<file path="src/rtl/pipe_pkg.sv">
// pipe_pkg: shared encodings, FSM states and destination-record type for the pipeline hazard logic
package pipe_pkg;

  localparam int REC_W = 3;

  localparam logic [1:0] FWD_REG = 2'b00;
  localparam logic [1:0] FWD_EXE = 2'b01;
  localparam logic [1:0] FWD_MEM = 2'b10;
  localparam logic [1:0] FWD_WB  = 2'b11;

  typedef enum logic [1:0] {
    RUN      = 2'd0,
    LU_STALL = 2'd1,
    MEM_WAIT = 2'd2
  } hcu_state_t;

  typedef struct packed {
    logic             valid;
    logic [REC_W-1:0] rd;
    logic             reg_write;
    logic             mem_read;
    logic             mem_op;
  } dest_rec_t;

  function automatic logic rec_match(dest_rec_t rec, logic [REC_W-1:0] src);
    return rec.valid & rec.reg_write & (rec.rd == src) & (|src);
  endfunction

endpackage

</file>
<file path="src/rtl/hazard_control_unit_if.sv">
// hazard_control_unit_if: ID-stage decode info in, forwarding and pipeline controls out
interface hazard_control_unit_if #(parameter int REG_W = 3);
  logic [REG_W-1:0] Ra_ID;
  logic [REG_W-1:0] Rb_ID;
  logic             useA_ID;
  logic             useB_ID;
  logic [REG_W-1:0] Rd_ID;
  logic             regWrite_ID;
  logic             memRead_ID;
  logic             memOp_ID;
  logic             branchTaken_ID;
  logic             mem_ready;
  logic [1:0]       ForwardA;
  logic [1:0]       ForwardB;
  logic             stall;
  logic             bubble;
  logic             freeze;
  logic             flush_IF;
  logic             WrEnable_WB;
  modport master (
    output Ra_ID, Rb_ID, useA_ID, useB_ID, Rd_ID, regWrite_ID, memRead_ID, memOp_ID,
           branchTaken_ID, mem_ready,
    input  ForwardA, ForwardB, stall, bubble, freeze, flush_IF, WrEnable_WB
  );
  modport slave (
    input  Ra_ID, Rb_ID, useA_ID, useB_ID, Rd_ID, regWrite_ID, memRead_ID, memOp_ID,
           branchTaken_ID, mem_ready,
    output ForwardA, ForwardB, stall, bubble, freeze, flush_IF, WrEnable_WB
  );
endinterface

</file>
<file path="src/rtl/dest_match.sv">
// dest_match: compares one ID source against the EX/MEM/WB records and picks the youngest forward
module dest_match
  import pipe_pkg::*;
(
  input  dest_rec_t        i_ex,
  input  dest_rec_t        i_mem,
  input  dest_rec_t        i_wb,
  input  logic [REC_W-1:0] i_src,
  input  logic             i_use,
  output logic [1:0]       o_fwd,
  output logic             o_lu
);
  logic w_ex_hit;
  logic w_mem_hit;
  logic w_wb_hit;
  logic w_unused;
  assign w_unused = ^{i_ex.mem_op, i_mem.mem_read, i_mem.mem_op, i_wb.mem_read, i_wb.mem_op};
  // youngest matching writer wins; a load still in EX cannot supply data yet
  always_comb begin
    w_ex_hit  = i_use & rec_match(i_ex, i_src);
    w_mem_hit = i_use & rec_match(i_mem, i_src);
    w_wb_hit  = i_use & rec_match(i_wb, i_src);
    o_lu      = w_ex_hit & i_ex.mem_read;
    o_fwd     = (w_ex_hit & ~i_ex.mem_read) ? FWD_EXE :
                w_mem_hit                   ? FWD_MEM :
                w_wb_hit                    ? FWD_WB  : FWD_REG;
  end
endmodule

</file>
<file path="src/rtl/hazard_control_unit.sv">
// hazard_control_unit: shadows EX/MEM/WB destinations, drives forwarding and stall/bubble/freeze/flush
module hazard_control_unit
  import pipe_pkg::*;
#(
  parameter int REG_W = 3
) (
  input logic                 clk,
  input logic                 rst_n,
  hazard_control_unit_if.slave bus
);
  if (REG_W != REC_W) begin : g_width_check
    $error("REG_W must equal pipe_pkg::REC_W");
  end
  dest_rec_t  r_ex;
  dest_rec_t  r_mem;
  dest_rec_t  r_wb;
  dest_rec_t  w_id;
  hcu_state_t r_state;
  hcu_state_t w_next;
  logic       w_lu_a;
  logic       w_lu_b;
  logic       w_hazard;
  logic       w_mem_wait;
  logic       w_bubble;
  assign w_id = '{valid: 1'b1, rd: bus.Rd_ID, reg_write: bus.regWrite_ID,
                  mem_read: bus.memRead_ID, mem_op: bus.memOp_ID};
  dest_match u_match_a (
    .i_ex(r_ex), .i_mem(r_mem), .i_wb(r_wb),
    .i_src(bus.Ra_ID), .i_use(bus.useA_ID),
    .o_fwd(bus.ForwardA), .o_lu(w_lu_a)
  );
  dest_match u_match_b (
    .i_ex(r_ex), .i_mem(r_mem), .i_wb(r_wb),
    .i_src(bus.Rb_ID), .i_use(bus.useB_ID),
    .o_fwd(bus.ForwardB), .o_lu(w_lu_b)
  );
  // memory wait freezes the back end and outranks a load-use bubble; one bubble covers both sources
  always_comb begin
    w_mem_wait = r_mem.valid & r_mem.mem_op & ~bus.mem_ready;
    w_hazard   = (w_lu_a | w_lu_b) & (r_state != LU_STALL);
    w_bubble   = w_hazard & ~w_mem_wait;
    w_next     = w_mem_wait ? MEM_WAIT : w_bubble ? LU_STALL : RUN;
  end
  assign bus.stall       = w_mem_wait | w_hazard;
  assign bus.bubble      = w_bubble;
  assign bus.freeze      = w_mem_wait;
  assign bus.flush_IF    = bus.branchTaken_ID & ~bus.stall & ~w_mem_wait;
  assign bus.WrEnable_WB = r_wb.valid & r_wb.reg_write & ~w_mem_wait;
  // sequencer state
  always_ff @(posedge clk or negedge rst_n) begin
    if (!rst_n) r_state <= RUN;
    else        r_state <= w_next;
  end
  // destination records shift forward unless frozen; a bubble enters EX as an invalid record
  always_ff @(posedge clk or negedge rst_n) begin
    if (!rst_n) begin
      r_ex  <= '0;
      r_mem <= '0;
      r_wb  <= '0;
    end else if (!w_mem_wait) begin
      r_wb  <= r_mem;
      r_mem <= r_ex;
      r_ex  <= w_bubble ? '0 : w_id;
    end
  end
endmodule

</file>
<file path="src/flat_wrapper.sv">
// flat-port wrapper written by rule: the top's interface ports become plain ports
module hazard_control_unit_flat import pipe_pkg::*;
#(
  parameter int REG_W = 3
)
  (clk, rst_n, bus_Ra_ID, bus_Rb_ID, bus_useA_ID, bus_useB_ID, bus_Rd_ID, bus_regWrite_ID, bus_memRead_ID, bus_memOp_ID, bus_branchTaken_ID, bus_mem_ready, bus_ForwardA, bus_ForwardB, bus_stall, bus_bubble, bus_freeze, bus_flush_IF, bus_WrEnable_WB);
  hazard_control_unit_if #(.REG_W(REG_W)) bus_i ();
  input logic clk;
  input logic rst_n;
  input wire logic [$bits(bus_i.Ra_ID)-1:0] bus_Ra_ID;
  input wire logic [$bits(bus_i.Rb_ID)-1:0] bus_Rb_ID;
  input wire logic [$bits(bus_i.useA_ID)-1:0] bus_useA_ID;
  input wire logic [$bits(bus_i.useB_ID)-1:0] bus_useB_ID;
  input wire logic [$bits(bus_i.Rd_ID)-1:0] bus_Rd_ID;
  input wire logic [$bits(bus_i.regWrite_ID)-1:0] bus_regWrite_ID;
  input wire logic [$bits(bus_i.memRead_ID)-1:0] bus_memRead_ID;
  input wire logic [$bits(bus_i.memOp_ID)-1:0] bus_memOp_ID;
  input wire logic [$bits(bus_i.branchTaken_ID)-1:0] bus_branchTaken_ID;
  input wire logic [$bits(bus_i.mem_ready)-1:0] bus_mem_ready;
  output wire logic [$bits(bus_i.ForwardA)-1:0] bus_ForwardA;
  output wire logic [$bits(bus_i.ForwardB)-1:0] bus_ForwardB;
  output wire logic [$bits(bus_i.stall)-1:0] bus_stall;
  output wire logic [$bits(bus_i.bubble)-1:0] bus_bubble;
  output wire logic [$bits(bus_i.freeze)-1:0] bus_freeze;
  output wire logic [$bits(bus_i.flush_IF)-1:0] bus_flush_IF;
  output wire logic [$bits(bus_i.WrEnable_WB)-1:0] bus_WrEnable_WB;
  assign bus_i.Ra_ID = bus_Ra_ID;
  assign bus_i.Rb_ID = bus_Rb_ID;
  assign bus_i.useA_ID = bus_useA_ID;
  assign bus_i.useB_ID = bus_useB_ID;
  assign bus_i.Rd_ID = bus_Rd_ID;
  assign bus_i.regWrite_ID = bus_regWrite_ID;
  assign bus_i.memRead_ID = bus_memRead_ID;
  assign bus_i.memOp_ID = bus_memOp_ID;
  assign bus_i.branchTaken_ID = bus_branchTaken_ID;
  assign bus_i.mem_ready = bus_mem_ready;
  assign bus_ForwardA = bus_i.ForwardA;
  assign bus_ForwardB = bus_i.ForwardB;
  assign bus_stall = bus_i.stall;
  assign bus_bubble = bus_i.bubble;
  assign bus_freeze = bus_i.freeze;
  assign bus_flush_IF = bus_i.flush_IF;
  assign bus_WrEnable_WB = bus_i.WrEnable_WB;
  hazard_control_unit #(.REG_W(REG_W)) u_core (.clk(clk), .rst_n(rst_n), .bus(bus_i));
endmodule
</file>
<file path="config.mk">
export PLATFORM = asap7
export DESIGN_NAME = hazard_control_unit_flat
export DESIGN_NICKNAME = d
export VERILOG_FILES = /design/src/rtl/pipe_pkg.sv /design/src/rtl/hazard_control_unit_if.sv /design/src/rtl/dest_match.sv /design/src/rtl/hazard_control_unit.sv /design/src/flat_wrapper.sv
export SDC_FILE = /design/constraint.sdc
export NUM_CORES = 1
export LEC_CHECK = 0
export ABC_AREA = 1
export BUFFER_PORTS_ARGS = -buffer_cell BUFx2_ASAP7_75t_R
export CAP_MARGIN = 20
export CORE_MARGIN = 0.75
export CORE_UTILIZATION = 30
export CORNER = BC
export CTS_CLUSTER_DIAMETER = 20
export DETAILED_ROUTE_END_ITERATION = 8
export PLACE_DENSITY = 0.48
export SYNTH_ARGS = -nofsm -noshare
export SYNTH_HDL_FRONTEND = slang
export SYNTH_HIERARCHICAL = 1
export SYNTH_MINIMUM_KEEP_SIZE = 0
export SYNTH_SLANG_ARGS = --single-unit
</file>
<file path="constraint.sdc">
# times in ps, capacitances in fF
create_clock -name clk -period 210 [get_ports clk]
set_clock_uncertainty 20 [all_clocks]
set_input_delay 31.5 -clock clk [delete_from_list [all_inputs] [get_ports clk]]
set_output_delay 31.5 -clock clk [all_outputs]
set_load 2 [all_outputs]
</file>
==> impl_metrics.env, run 1 <==
export IMPL_area_delta_synth_final_pct=42.5
export IMPL_fin_ws_ps=-56.2
export IMPL_cts_sinks=20
export IMPL_layout_drive_gt1_share=0.433
export IMPL_fin_crit_sh=1.27
export IMPL_synthesis_area_um2=23.7
export IMPL_setup_viol=14
export IMPL_dr_pass1_iters=2
export IMPL_io_buffers=26
export IMPL_clk_latency_ps=35
export IMPL_hold_violations=0
export IMPL_synth_area_per_cell_um2=0.128
export IMPL_clk_pin_slew_ps=28
export IMPL_grt_total_usage=0.0493
export IMPL_place_gp_congestion=0.509
export IMPL_finalNetCount=310
export IMPL_first_iter_violations=15
export IMPL_fmax_mhz=3760
export IMPL_worst_pin_slew_ps=67.8
export IMPL_tritoncts="done"
export IMPL_fillers=441
export IMPL_placed_cell_area_um2=30.9
export IMPL_power_leakage_uw=0.0187
export IMPL_numCtsBuffers=3
export IMPL_ir_drop_uv=4350
export IMPL_power_uw=839
export IMPL_synthCells=185
export IMPL_wl_per_cell_um=1.14
export IMPL_mostFrequentLayoutCells="47 x BUFx3, 37 x BUFx2, 36 x NAND2x1"
export IMPL_yosys_warnings=35
export IMPL_grt_pass1_vias=1606
export IMPL_power_density_nw_per_um2=24900
export IMPL_outcome="complete, but fails checks"
export IMPL_h_tree_depth=1
export IMPL_cts_buffer_depth=2
export IMPL_fin_util=0.441
export IMPL_wl_m4_um=21
export IMPL_cap_violations=0
export IMPL_worst_ep_arrival_time_ps=215
export IMPL_grt_start_max_net_pins=21
export IMPL_avgViaCountPerCell=4.61
export IMPL_wirelength_um=405
export IMPL_initial_utilization=0.309
export IMPL_dp_hpwl_um=339
export IMPL_ant_nets=0
export IMPL_drv_slew=0
export IMPL_rsz0062_at_grt="yes"
export IMPL_fp_dieW_um=10.4
export IMPL_worstSetupStartpointType="register"
export IMPL_grt_pass1_wl_um=690
export IMPL_fin_area_um2=33.7
export IMPL_drcViolationCount=0
export IMPL_vias=1636
export IMPL_rows=32
export IMPL_overflow=0
export IMPL_holdCritPathClass="in -> async"
export IMPL_max_slew_margin=0.788
export IMPL_cp_end_kind="output pin"
export IMPL_final_common_cell="BUFx3"
export IMPL_ios=27
export IMPL_dr_wl_m3_um=189
export IMPL_fin_crit_ps=266
export IMPL_wirelength_m2_um=188
export IMPL_die_area_um2=108
export IMPL_violations="negative setup slack"
export IMPL_pre_cts_ws_ps=-17.8
export IMPL_worstPathMaxFanout=3
export IMPL_crit_type="reg -> out"
export IMPL_core_area_um2=76.5
export IMPL_die_y_um=10.4
export IMPL_clockRootBuffer="BUFx2"
export IMPL_required_ps=159
export IMPL_antennaDiodeCount=0
path summary, 6_finish.rpt:
| check | end | cells past startpoint | start | slack [ps] |
|---|---|---|---|---|
| min | u_core/r_ex[0]$_DFFE_PN0N_ | 3 | rst_n | 2 |
| min in group clk | u_core/r_ex[1]$_DFFE_PN0N_ | 5 | bus_memRead_ID | 8 |
| max reg2reg | u_core/r_ex[5]$_DFFE_PN0N_ | 10 | u_core/r_ex[4]$_DFFE_PN0N_ | -2 |
| max | bus_flush_IF | 9 | u_core/r_ex[4]$_DFFE_PN0N_ | -56 |
| max in group asynchronous | u_core/r_mem[3]$_DFFE_PN0N_ | 3 | rst_n | 150 |
| min reg2reg | u_core/r_mem[0]$_DFFE_PN0N_ | 1 | u_core/r_ex[0]$_DFFE_PN0N_ | 17 |
layout make-up:
type / instances / area, um2 / area share
Tap cell: 64 / 1.87 / 0.0553
Timing Repair Buffer: 85 / 7.17 / 0.213
Inverter: 42 / 2.04 / 0.0605
Clock buffer: 3 / 0.219 / 0.00648
Clock inverter: 1 / 0.0729 / 0.00216
Tie cell: 20 / 0.875 / 0.0259
Multi-Input combinational cell: 120 / 13.9 / 0.412
Sequential cell: 20 / 7.58 / 0.225
critical path, stage by stage, from the launching register on:
cell	delay, ps
DFFASRHQNx1	46
INVx2	11
XOR2x2	27
NOR3x1	13
AND3x1	13
INVx1	7
NAND2x1	8
NAND2x1	17
AND3x2	24
BUFx3	13
repair_timing:
item	4_1_cts	5_1_grt
hold buffers	15	1
setup buffers	11	3
setup endpoints to repair	16	16
resized for setup	18	4
pin swaps	15	6
endpoints found under the hold margin	27	1
per-stage QoR:
step                      setup TNS, ps  hold slack [ps]  std cells
after floorplan                   -9.93            -5.40        204
after global placement            -69.2             17.0        323
after detailed placement          -77.7             16.7        323
after CTS                          -289             1.45        352
after global routing               -413             1.84        355
final                              -276             2.50        355
flip-flops by register name, summed over array words and instances (netlist names):
register,count
u_core/r_wb,5
u_core/r_mem,6
u_core/r_state,2
u_core/r_ex,7
routing by layer:
layer  GRT usage  up-vias  share of wire
M1             -      737              -
M2         0.119      848           0.46
M3        0.0984       42           0.47
M4        0.0115        9          0.052
M5       0.00893        0          0.015
M6             0        0              0
M7             0        -              0
power by group:
group / switching, uW / internal [uW] / total [uW]
combinational: 279 / 256 / 536
sequential: 32.2 / 199 / 231
clock: 49.4 / 22.3 / 71.8
No activity file was read; power rests on OpenSTA's default activity.
==> inputs of run 2 (changes only) <==
- SKIP_CTS_REPAIR_TIMING: not set -> 1
==> run 2 against run 1 <==
- the run still ends with negative setup slack unresolved
- first-iteration DRC count is 33% higher
- total power is 0.91% higher
- combinational power is 1% higher
- hold slack hardly changed
- flip-flop and latch count stayed put
- maximum frequency is 0.47% lower
- die area stayed put
- design area is 0.99% higher
- via count is 1.0% higher
- cell count is 1.1% higher
- routed wire length is 3.0% higher
- largest cell class unchanged
==> impl_metrics.env, run 2 (same netlist as run 1, synthesis figures left out) <==
export IMPL_avgViaCountPerCell=4.60
export IMPL_final_common_cell="BUFx3"
export IMPL_required_ps=159
export IMPL_wirelength_um=417
export IMPL_pwr_share_comb=0.642
export IMPL_fin_crit_ps=267
export IMPL_fp_dieW_um=10.4
export IMPL_worst_pin_slew_ps=65.2
export IMPL_internal_power_uw=482
export IMPL_hold_depth=3
export IMPL_fin_ws_ps=-57.5
export IMPL_antennaDiodeCount=0
export IMPL_finalNetCount=314
export IMPL_area_delta_synth_final_pct=43.9
export IMPL_dp_hpwl_um=339
export IMPL_p_seq_frac=0.273
export IMPL_dr_wl_m3_um=198
export IMPL_min_from="bus_mem_ready"
export IMPL_clk_pin_slew_ps=28
export IMPL_r2r_cells=10
export IMPL_placed_cell_area_um2=30.9
export IMPL_layout_drive_gt1_share=0.431
export IMPL_sw_frac_of_total=0.430
export IMPL_ir_drop_uv=4840
export IMPL_cts_buffer_depth=2
export IMPL_rows=32
export IMPL_power_uw=846
export IMPL_clk_latency_ps=35
export IMPL_pre_cts_ws_ps=-17.8
export IMPL_power_switching_uw=364
export IMPL_drcViolationCount=0
export IMPL_wl_per_cell_um=1.16
export IMPL_ios=27
export IMPL_r2r_end="u_core/r_ex[2]$_DFFE_PN0N_"
export IMPL_fin_area_um2=34.1
export IMPL_worstPathMaxFanout=4
export IMPL_whs_endpoint="u_core/r_wb[6]$_DFFE_PN0N_"
export IMPL_core_area_um2=76.5
export IMPL_die_area_um2=108
export IMPL_fin_crit_sh=1.27
export IMPL_fillers=459
export IMPL_worstSetupStartpointType="register"
export IMPL_crit_type="reg -> out"
export IMPL_clockRootBuffer="BUFx2"
export IMPL_cts_sinks=20
export IMPL_initial_utilization=0.309
export IMPL_grt_pass1_vias=1480
export IMPL_grt_start_max_net_pins=21
export IMPL_setup_viol=14
export IMPL_largest_reg_flops=7
export IMPL_worst_ep_arrival_time_ps=216
export IMPL_power_density_nw_per_um2=24800
export IMPL_outcome="complete, but fails checks"
export IMPL_wirelength_m2_um=194
export IMPL_grt_total_usage=0.0467
export IMPL_r2r_slack_ps=-3
export IMPL_rsz0062_at_grt="yes"
export IMPL_mostFrequentLayoutCells="51 x BUFx3, 37 x NAND2x1, 36 x BUFx2"
export IMPL_vias=1653
export IMPL_max_slew_margin=0.796
export IMPL_cap_violations=0
export IMPL_cp_end_kind="output pin"
export IMPL_power_leakage_uw=0.0190
export IMPL_violations="negative setup slack"
export IMPL_place_gp_congestion=0.509
export IMPL_reg2reg_from="u_core/r_ex[5]$_DFFE_PN0N_"
export IMPL_drv_slew=0
export IMPL_die_y_um=10.4
export IMPL_holdCritPathClass="in -> reg"
export IMPL_fmax_mhz=3740
export IMPL_top_register="u_core/r_ex"
export IMPL_first_iter_violations=20
export IMPL_grt_pass1_wl_um=653
export IMPL_power_share_clock=0.085
export IMPL_top_regs="u_core/r_ex: 7 flops, u_core/r_mem: 6 flops, u_core/r_wb: 5 flops"
export IMPL_h_tree_depth=1
export IMPL_overflow=0
export IMPL_dr_pass1_iters=3
export IMPL_wl_m4_um=19
export IMPL_ant_nets=0
export IMPL_dr_max_layer_used="M5"
export IMPL_numCtsBuffers=3
export IMPL_tritoncts="done"
export IMPL_io_buffers=26
export IMPL_hold_violations=0
## run 2: worst max path at each step
stage / start / end / slack [ps] / depth (start not counted)
2_1_floorplan: u_core/r_ex[4]$_DFFE_PN0N_ / bus_flush_IF / -6 / 8
3_3_place_gp: u_core/r_ex[5]$_DFFE_PN0N_ / bus_flush_IF / -17 / 9
3_5_place_dp: u_core/r_ex[5]$_DFFE_PN0N_ / bus_flush_IF / -18 / 9
4_1_cts: u_core/r_ex[5]$_DFFE_PN0N_ / bus_flush_IF / -62 / 9
5_1_grt: u_core/r_ex[2]$_DFFE_PN0N_ / bus_flush_IF / -66 / 9
6_report: u_core/r_ex[5]$_DFFE_PN0N_ / bus_flush_IF / -57 / 9
## run 2: layer usage
metal / GRT usage / vias to the layer above
M1: - / 746
M2: 0.117 / 864
M3: 0.0893 / 34
M4: 0.0100 / 9
M5: 0.00970 / 0
M6: 0 / 0
M7: 0 / -
## run 2: power by group through the flow
stage	registers (uW)	logic (uW)	clock network [uW]
CTS	231	476	73.0
global placement	236	474	0
global route	234	570	76.7
floorplan	236	368	0
finish	231	543	71.6
detailed placement	236	475	0
## run 2: cell type report
| class | instances | area (um2) | share of cell area |
|---|---|---|---|
| tie cells | 20 | 0.875 | 0.0257 |
| clock inverters | 1 | 0.0729 | 0.00214 |
| flip-flops and latches | 20 | 7.58 | 0.223 |
| inverters | 42 | 2.01 | 0.0590 |
| well taps | 64 | 1.87 | 0.0548 |
| clock buffers | 3 | 0.219 | 0.00642 |
| repair buffers | 88 | 7.45 | 0.219 |
| multi-input cells | 121 | 14.0 | 0.411 |
## run 2: worst max-delay path, cell delays in order, from the launching register on
cell and delay [ps]:
DFFASRHQNx1 46, INVx2 12, XOR2x2 28, NOR3x1 12, AND3x1 13, INVx1 7
NAND2x1 8, NAND2x1 17, AND3x2 24, BUFx3 13
## run 2: per-stage QoR
| stage | utilization | std cells | TNS, ps | hold WS, ps |
|---|---|---|---|---|
| finish | 0.445 | 359 | -279 | 2.49 |
| global route | 0.445 | 359 | -399 | 1.42 |
| CTS | 0.407 | 327 | -416 | -18.8 |
| detailed placement | 0.403 | 323 | -77.7 | 16.7 |
| global placement | 0.403 | 323 | -69.2 | 17.0 |
| floorplan | - | 204 | -9.93 | -5.40 |
==> inputs of run 3 (changes only) <==
- ABC_AREA: 1 -> 0
==> run 3 against run 2 <==
- the run still ends with negative setup slack unresolved
- synthesized area down 9.2%
- sequential power is 23% lower
- worst setup slack worse by 5.1 ps
- critical endpoint unchanged
==> impl_metrics.env, run 3 <==
export IMPL_die_y_um=9.96
export IMPL_clk_pin_slew_ps=24
export IMPL_antennaDiodeCount=0
export IMPL_setup_viol=13
export IMPL_worstPathMaxFanout=7
export IMPL_rsz0062_at_grt="yes"
export IMPL_top_regs="u_core/r_ex: 7 flops, u_core/r_mem: 6 flops, u_core/r_wb: 5 flops"
export IMPL_final_common_cell="BUFx3"
export IMPL_cts_sinks=20
export IMPL_synth_area_per_cell_um2=0.139
export IMPL_worstSetupStartpointType="register"
export IMPL_ios=27
export IMPL_core_area_um2=70.5
export IMPL_avgViaCountPerCell=5.44
export IMPL_drcViolationCount=0
export IMPL_numCtsBuffers=3
export IMPL_layout_drive_gt1_share=0.515
export IMPL_tritoncts="done"
export IMPL_worst_ep_arrival_time_ps=221
export IMPL_clockRootBuffer="BUFx2"
export IMPL_r2r_slack_ps=-17
export IMPL_area_delta_synth_final_pct=37.7
export IMPL_grt_total_usage=0.0547
export IMPL_rows=31
export IMPL_wl_per_cell_um=1.43
export IMPL_fp_dieW_um=9.96
export IMPL_grt_start_max_net_pins=21
export IMPL_drv_slew=0
export IMPL_power_leakage_uw=0.0168
export IMPL_first_iter_violations=37
export IMPL_grt_pass1_vias=1493
export IMPL_crit_type="reg -> out"
export IMPL_holdCritPathClass="in -> async"
export IMPL_fin_ws_ps=-62.6
export IMPL_max_slew_margin=0.788
export IMPL_fin_crit_sh=1.30
export IMPL_synthesis_area_um2=21.5
export IMPL_initial_utilization=0.305
export IMPL_r2r_end="u_core/r_ex[0]$_DFFE_PN0N_"
export IMPL_clk_latency_ps=34
export IMPL_fin_crit_ps=273
export IMPL_place_inst=278
export IMPL_ir_drop_uv=3850
export IMPL_largest_reg_flops=7
export IMPL_synthCells=155
export IMPL_stdcell_count=303
export IMPL_violations="negative setup slack"
export IMPL_h_tree_depth=1
export IMPL_hold_violations=0
export IMPL_wirelength_um=432
export IMPL_cp_end_kind="output pin"
export IMPL_vias=1649
export IMPL_reg2reg_from="u_core/r_ex[3]$_DFFE_PN0N_"
export IMPL_die_area_um2=99.3
export IMPL_grt_pass1_wl_um=682
export IMPL_outcome="complete, but fails checks"
export IMPL_place_gp_congestion=0.541
export IMPL_r2r_cells=8
export IMPL_fmax_mhz=3670
export IMPL_required_ps=159
export IMPL_crit_start="u_core/r_ex[3]$_DFFE_PN0N_"
export IMPL_dr_pass1_iters=2
export IMPL_endpoint="bus_flush_IF"
export IMPL_power_density_nw_per_um2=18600
export IMPL_overflow=0
export IMPL_io_buffers=26
export IMPL_dp_hpwl_um=341
export IMPL_ant_nets=0
export IMPL_power_uw=551
export IMPL_cap_violations=0
export IMPL_worst_pin_slew_ps=67.8
export IMPL_mostFrequentLayoutCells="36 x BUFx3, 35 x BUFx2, 23 x INVx1"
export IMPL_cts_buffer_depth=2
export IMPL_finalNetCount=261
export IMPL_yosys_warnings=35
export IMPL_top_register="u_core/r_ex"
export IMPL_tns_ps=-450
run 3: worst max-delay path, stage by stage, from the launching register on:
cell and delay, ps:
DFFASRHQNx1 45, INVx2 16, AND2x2 19, AO21x1 15, AO21x2 19, AND3x1 15
OAI22x1 22, AND3x1 21, BUFx3 14
run 3: final cells by class:
cell class,count,area (um2)
clock buffers,3,0.219
fillers,398,40.9
inverters,26,1.20
multi-input cells,102,12.1
flip-flops and latches,20,7.58
well taps,62,1.81
tie cells,20,0.875
repair buffers,70,5.77
run 3: how the worst min path moves through the flow:
stage / slack [ps] / from / end / cells past startpoint
finish: 5 / rst_n / u_core/r_ex[2]$_DFFE_PN0N_ / 3
floorplan: -5 / rst_n / u_core/r_ex[0]$_DFFE_PN0N_ / 0
global route: 5 / rst_n / u_core/r_ex[2]$_DFFE_PN0N_ / 3
detailed placement: 18 / u_core/r_ex[0]$_DFFE_PN0N_ / u_core/r_mem[0]$_DFFE_PN0N_ / 1
global placement: 18 / u_core/r_ex[0]$_DFFE_PN0N_ / u_core/r_mem[0]$_DFFE_PN0N_ / 1
CTS: -16 / rst_n / u_core/r_ex[2]$_DFFE_PN0N_ / 1
run 3: power by group:
part           internal [uW]  switching, uW
combinational            170            140
sequential               162           17.0
clock                   19.6           41.8
run 3: per-stage QoR:
stage | util | setup WS, ps | hold slack (ps) | instance area, um2
floorplan | - | -22.8 | -5.40 | 22.3
global route | 0.420 | -69.6 | 5.04 | 29.6
CTS | 0.391 | -63.5 | -16.2 | 27.6
detailed placement | 0.388 | -22.2 | 18.4 | 27.3
global placement | 0.388 | -21.9 | 18.1 | 27.3
finish | 0.420 | -62.6 | 4.62 | 29.6
run 3: layer usage:
| metal | wire, um | vias up | global-route usage |
|---|---|---|---|
| M2 | 184 | 890 | 0.127 |
| M1 | - | 662 | - |
| M5 | 20 | 0 | 0.0210 |
| M7 | 0 | - | 0 |
| M3 | 200 | 77 | 0.106 |
| M4 | 27 | 20 | 0.0123 |
| M6 | 0 | 0 | 0 |
